===== src/rtl/data_bus_decoder.sv =====
// rtl/data_bus_decoder.sv - single-master address decoder for five slaves with response timeout
module data_bus_decoder #(
    parameter int TIMEOUT_CYCLES = 255
) (
    input  logic           clk,
    input  logic           rst,
    input  logic           m_req,
    input  logic           m_we,
    input  logic [31:0]    m_addr,
    input  logic [3:0]     m_be,
    input  logic [31:0]    m_wdata,
    output logic           m_gnt,
    output logic           m_rvalid,
    output logic [31:0]    m_rdata,
    output logic           m_err,
    output logic [4:0]     s_req,
    output logic           s_we,
    output logic [31:0]    s_addr,
    output logic [3:0]     s_be,
    output logic [31:0]    s_wdata,
    input  logic [4:0]     s_gnt,
    input  logic [4:0]     s_rvalid,
    input  logic [159:0]   s_rdata
);

    typedef enum logic [1:0] {
        IDLE     = 2'd0,
        WAIT_RSP = 2'd1,
        ERR_RSP  = 2'd2
    } state_t;

    localparam logic [9:0] TIMEOUT_LAST = 10'(TIMEOUT_CYCLES - 1);

    state_t      state;
    state_t      state_next;
    logic [2:0]  lat_idx;
    logic [9:0]  tmo_cnt;

    logic        hit;
    logic [2:0]  hit_idx;
    logic        lat_rvalid;
    logic [31:0] lat_rdata;
    logic        tmo_hit;

    // Address map, inclusive bounds; regions are aligned so a prefix compare suffices.
    always_comb begin
        hit     = 1'b1;
        hit_idx = 3'd0;
        if (m_addr[31:14] == 18'h00000) begin
            hit_idx = 3'd0;
        end else if (m_addr[31:14] == 18'h00004) begin
            hit_idx = 3'd1;
        end else if (m_addr[31:14] == 18'h10000) begin
            hit_idx = 3'd2;
        end else if (m_addr[31:12] == 20'hC0000) begin
            hit_idx = 3'd3;
        end else if (m_addr[31:12] == 20'hC0001) begin
            hit_idx = 3'd4;
        end else begin
            hit = 1'b0;
        end
    end

    always_comb begin
        lat_rvalid = 1'b0;
        lat_rdata  = 32'h0;
        case (lat_idx)
            3'd0: begin lat_rvalid = s_rvalid[0]; lat_rdata = s_rdata[31:0];    end
            3'd1: begin lat_rvalid = s_rvalid[1]; lat_rdata = s_rdata[63:32];   end
            3'd2: begin lat_rvalid = s_rvalid[2]; lat_rdata = s_rdata[95:64];   end
            3'd3: begin lat_rvalid = s_rvalid[3]; lat_rdata = s_rdata[127:96];  end
            3'd4: begin lat_rvalid = s_rvalid[4]; lat_rdata = s_rdata[159:128]; end
            default: begin lat_rvalid = 1'b0; lat_rdata = 32'h0; end
        endcase
    end

    assign tmo_hit = (tmo_cnt == TIMEOUT_LAST);

    always_ff @(posedge clk) begin
        if (rst) begin
            state   <= IDLE;
            lat_idx <= 3'd0;
            tmo_cnt <= 10'd0;
        end else begin
            state <= state_next;
            if (state == IDLE && m_req && hit && s_gnt[hit_idx]) begin
                lat_idx <= hit_idx;
                tmo_cnt <= 10'd0;
            end else if (state == WAIT_RSP && !lat_rvalid) begin
                tmo_cnt <= tmo_cnt + 10'd1;
            end
        end
    end

    always_comb begin
        state_next = state;
        case (state)
            IDLE: begin
                if (m_req) begin
                    if (!hit) begin
                        state_next = ERR_RSP;
                    end else if (s_gnt[hit_idx]) begin
                        state_next = WAIT_RSP;
                    end
                end
            end
            WAIT_RSP: begin
                if (lat_rvalid || tmo_hit) begin
                    state_next = IDLE;
                end
            end
            ERR_RSP:  state_next = IDLE;
            default:  state_next = IDLE;
        endcase
    end

    // Reset gates every output so a mid-transaction reset is silent on the bus.
    always_comb begin
        m_gnt    = 1'b0;
        m_rvalid = 1'b0;
        m_rdata  = 32'h0;
        m_err    = 1'b0;
        s_req    = 5'b0;
        s_we     = 1'b0;
        s_addr   = 32'h0;
        s_be     = 4'h0;
        s_wdata  = 32'h0;
        if (!rst) begin
            s_we    = m_we;
            s_addr  = m_addr;
            s_be    = m_be;
            s_wdata = m_wdata;
            case (state)
                IDLE: begin
                    if (m_req) begin
                        if (hit) begin
                            s_req[hit_idx] = 1'b1;
                            m_gnt          = s_gnt[hit_idx];
                        end else begin
                            m_gnt = 1'b1;
                        end
                    end
                end
                WAIT_RSP: begin
                    if (lat_rvalid) begin
                        m_rvalid = 1'b1;
                        m_rdata  = lat_rdata;
                    end else if (tmo_hit) begin
                        m_rvalid = 1'b1;
                        m_err    = 1'b1;
                    end
                end
                ERR_RSP: begin
                    m_rvalid = 1'b1;
                    m_err    = 1'b1;
                end
                default: ;
            endcase
        end
    end

endmodule


===== config.mk =====
export PLATFORM = ihp-sg13g2
export DESIGN_NAME = data_bus_decoder
export DESIGN_NICKNAME = d
export VERILOG_FILES = /design/src/rtl/data_bus_decoder.sv
export SDC_FILE = /design/constraint.sdc
export NUM_CORES = 1
export LEC_CHECK = 0
export ABC_AREA = 1
export CAP_MARGIN = 20
export CORE_UTILIZATION = 45
export CTS_CLUSTER_SIZE = 6
export DETAILED_ROUTE_END_ITERATION = 8
export DONT_BUFFER_PORTS = 1
export GPL_TIMING_DRIVEN = 0
export PLACE_DENSITY = 0.65
export SLEW_MARGIN = 20
export SYNTH_ARGS = -nofsm -noshare
export SYNTH_HDL_FRONTEND = slang
export SYNTH_SLANG_ARGS = --single-unit

===== constraint.sdc =====
create_clock -name clk -period 1.6 [get_ports clk]
set_input_delay 0.4 -clock clk [delete_from_list [all_inputs] [get_ports clk]]
set_output_delay 0.4 -clock clk [all_outputs]
set_load 0.02 [all_outputs]

==> impl_results.md <==
* Mux contribution to synthesized area at 0%
* Slew at the pin with the worst max-slew slack at 0.2652 ns
* Synth Warn # at 1
* DRT Pass-1 Iters at 5
* Clock sink count at 15
* Max Fclk at 539.2 MHz
* Post-DR wirelength/cell at 37.76 um
* Final Net Count at 758
* Hold path startpoint: tmo_cnt[5]
* Max-Slew Margin vs Limit at 89.42%
* Die width at 134.6 um
* Setup violators final at 48
* Failing checks: setup timing
* Mean Syn Cell Area at 10.78 um^2
* Die area at 18,110 um^2
* Routed Antenna Nets at 0
* Final Hold Viols at 0
* Area grow syn2layout at 34.77%
* Vias per cell at 6.889
* P per Cell Area at 157.6 nW/um^2
* Max-fanout violation count at 0
* Critical path class: primary input to output pin
* Die Ht at 134.6 um
* Worst setup path startpoint: m_addr[15]
* Outcome: finished, violations left
* Port Buffers at 0
* Ant. Diodes at 0
* FILL cells at 477
* Post-synthesis xor/xnor area fraction at 0.9764%
* GRT Total Usage at 12.82%
* Final worst slack at -0.2546 ns
* Syn Std Cell Area at 4462 um^2
* Minimum clock period at 1.855 ns
* CP Capture Type: output pin
* Worst hold path class: flip-flop to flip-flop
* Synth Instances at 414
* Startpoint types: primary input
* Comb pwr share at 24.9%
* Final WL at 19,450 um
* Sequential area share after synthesis at 16.48%
* RSZ-0062 raised after global routing: yes
* Power Internal at 0.7190 mW
* Clk buf depth at 2
* CTS tree: done
* Worst-path fanout max at 3
* WP data required at 1.20 ns
* #FFs+latches synth at 15
* Core ar. at 9344 um^2
* Setup Skew at 0.002503 ns
* Max Cap Viol at 0
* Routability congestion estimate at 0.7262
* Fin crit share at 115.9%
* DR WL Metal4 at 1744 um
* Simple-gate area share of the yosys netlist at 48.37%
* Top_reg_cell synth: dfrbpq_1
* Post-DP Area at 4710 um^2
* WP data arrival at 1.45 ns
* First-pass GRT wire length at 25,830 um
* Post-synth cell types at 28
* Register clock-pin slew on the reported worst setup and hold paths at 0.04 ns
* Ports at 351
* Max VDD drop at 1835 uV
* Well Taps at 0
* Share of power burned in registers at 53.9%
* Dpl cells at 448
* Routed length on Metal2 at 8639 um
* Vias post-DR at 3,548
* Gr ovfl total at 0
* Critical R2R Launch: lat_idx[0]
* DRC errors left at 0
* Share of layout cells above drive strength 1 at 26.41%
* DP Wirelength at 15,580 um
* Leak pwr at 255.4 nW
* Layout Cells excl Fill at 515
* Design area at 6013 um^2
* H-tree depth at 2
* Vias in the first global route at 3,205
* Clock Latency Late Sink at 0.18 ns
* Core Rows at 25
* Clock network fraction of total power at 21.2%
* Fin. max-slew vios at 0
* Largest family of logic cells by synthesized area: simple AND/OR/NAND/NOR gates
* Compound-Gate Fraction of Synth Area at 24.09%
* Antenna violations before repair at 0
* Largest net degree at the start of global routing at 11
* Starting DRT DRC Count at 287
* Root Buffer: buf_4
* Initial core utilization at 47.75%
* WL Metal3 at 8907 um
* CTS buffer count at 5
* Sw Share at 24.09%
* Sw Pwr at 0.2283 mW
==> synth_stat cells, types with 6 or more instances <==
cell | number | share of area (%)
a22oi_1 | 44 | 11
nand4_1 | 8 | 2.0
nor2_1 | 33 | 5.4
buf_1 | 24 | 3.9
dfrbpq_1 | 15 | 16
nand2_1 | 34 | 5.5
a221oi_1 | 21 | 6.8
nor2b_1 | 101 | 21
nor2_2 | 10 | 2.4
nand2_2 | 6 | 1.5
nand3_1 | 25 | 5.1
a21oi_1 | 26 | 5.3
inv_1 | 27 | 3.3
nor3_2 | 7 | 2.6
==> cells by family after synthesis <==
kind of cell           Yosys count
other                            1
AO/OA/AOI/OAI                   96
buffers and inverters           61
XOR/XNOR                         3
flip-flops                      15
AND/OR/NAND/NOR                238
==> per-layer routing <==
metal   global-route usage (%)  up-vias  share of wire [%]
Metal1                       -     1637                  -
Metal4                   1.973       25                9.0
Metal3                   19.94      258                 46
Metal5                  0.1210        -               0.79
Metal2                   30.69     1628                 44
==> layout by cell type, fill, tap and decap left out, types with 9 or more instances in the layout <==
cell type,count
nand2_2,11
nor2b_1,89
buf_8,11
a21oi_2,25
a22oi_1,44
dfrbpq_1,12
nor2_2,17
buf_1,67
inv_1,26
a221oi_1,21
nand2_1,29
nor2_1,26
nor3_2,9
buf_4,14
nand3_1,25
nor2b_2,12
tiehi,15
buf_2,17
==> critical path, stage by stage <==
cell and delay [ns]:
nor2_2 0.05, nand2_2 0.07, buf_2 0.09, nor2_1 0.06, nand3_1 0.15, nor2b_1 0.11, nor2_1 0.09, nand2b_2 0.07
nand3_1 0.08, nand2_1 0.07, o21ai_1 0.06, and2_2 0.16
==> final timing paths <==
path | end | slack (ns) | depth (start not counted)
hold reg to reg | tmo_cnt[5] | 0.31 | 2
setup / recovery | m_gnt | -0.25 | 12
setup reg to reg | tmo_cnt[8] | 0.13 | 14
hold / removal | tmo_cnt[5] | 0.31 | 2
==> state kept, by name, summed over array words and instances, names as in the netlist <==
| signal | cells |
|---|---|
| lat_idx | 3 |
| state | 2 |
| tmo_cnt | 10 |
==> power by group through the flow <==
| stage | Clock (mW) | Sequential, mW | Combinational (mW) |
|---|---|---|---|
| 5_1_grt | 0.223 | 0.510 | 0.253 |
| 3_5_place_dp | 0 | 0.515 | 0.215 |
| 3_3_place_gp | 0 | 0.515 | 0.210 |
| 4_1_cts | 0.208 | 0.510 | 0.229 |
| 6_report | 0.201 | 0.510 | 0.236 |
| 2_1_floorplan | 0 | 0.515 | 0.186 |
==> metrics by stage <==
stage / power [mW] / worst slack (ns) / utilization, % / setup TNS (ns) / hold slack, ns
2_1_floorplan: 0.7012 / -0.1005 / - / -0.1005 / 0.2847
3_3_place_gp: 0.7256 / -0.2750 / 48.85 / -7.826 / 0.2974
3_5_place_dp: 0.7307 / -0.3719 / 50.41 / -12.81 / 0.2997
4_1_cts: 0.9469 / -0.2020 / 60.33 / -3.230 / 0.3091
5_1_grt: 0.9859 / -0.3914 / 64.35 / -8.693 / 0.3359
6_report: 0.9475 / -0.2546 / 64.35 / -3.924 / 0.3074
==> repair_timing <==
action,4_1_cts,5_1_grt
pin swaps,15,16
setup endpoints to repair,44,50
endpoints found under the hold margin,0,0
setup buffers,41,29
resized for setup,98,39
hold buffers,0,0
==> final cells by class <==
type                            count  area (um^2)  share of cell area (%)
Buffer                             27        382.8                   6.367
Clock buffer                        5        72.58                   1.207
Clock inverter                      1        5.443                 0.09053
Multi-Input combinational cell    337         3516                   58.48
Inverter                           30        176.0                   2.927
Timing Repair Buffer               85         1011                   16.81
Tie cell                           15        108.9                   1.811
Sequential cell                    15        740.3                   12.31
(Power assumes the default switching activity.)
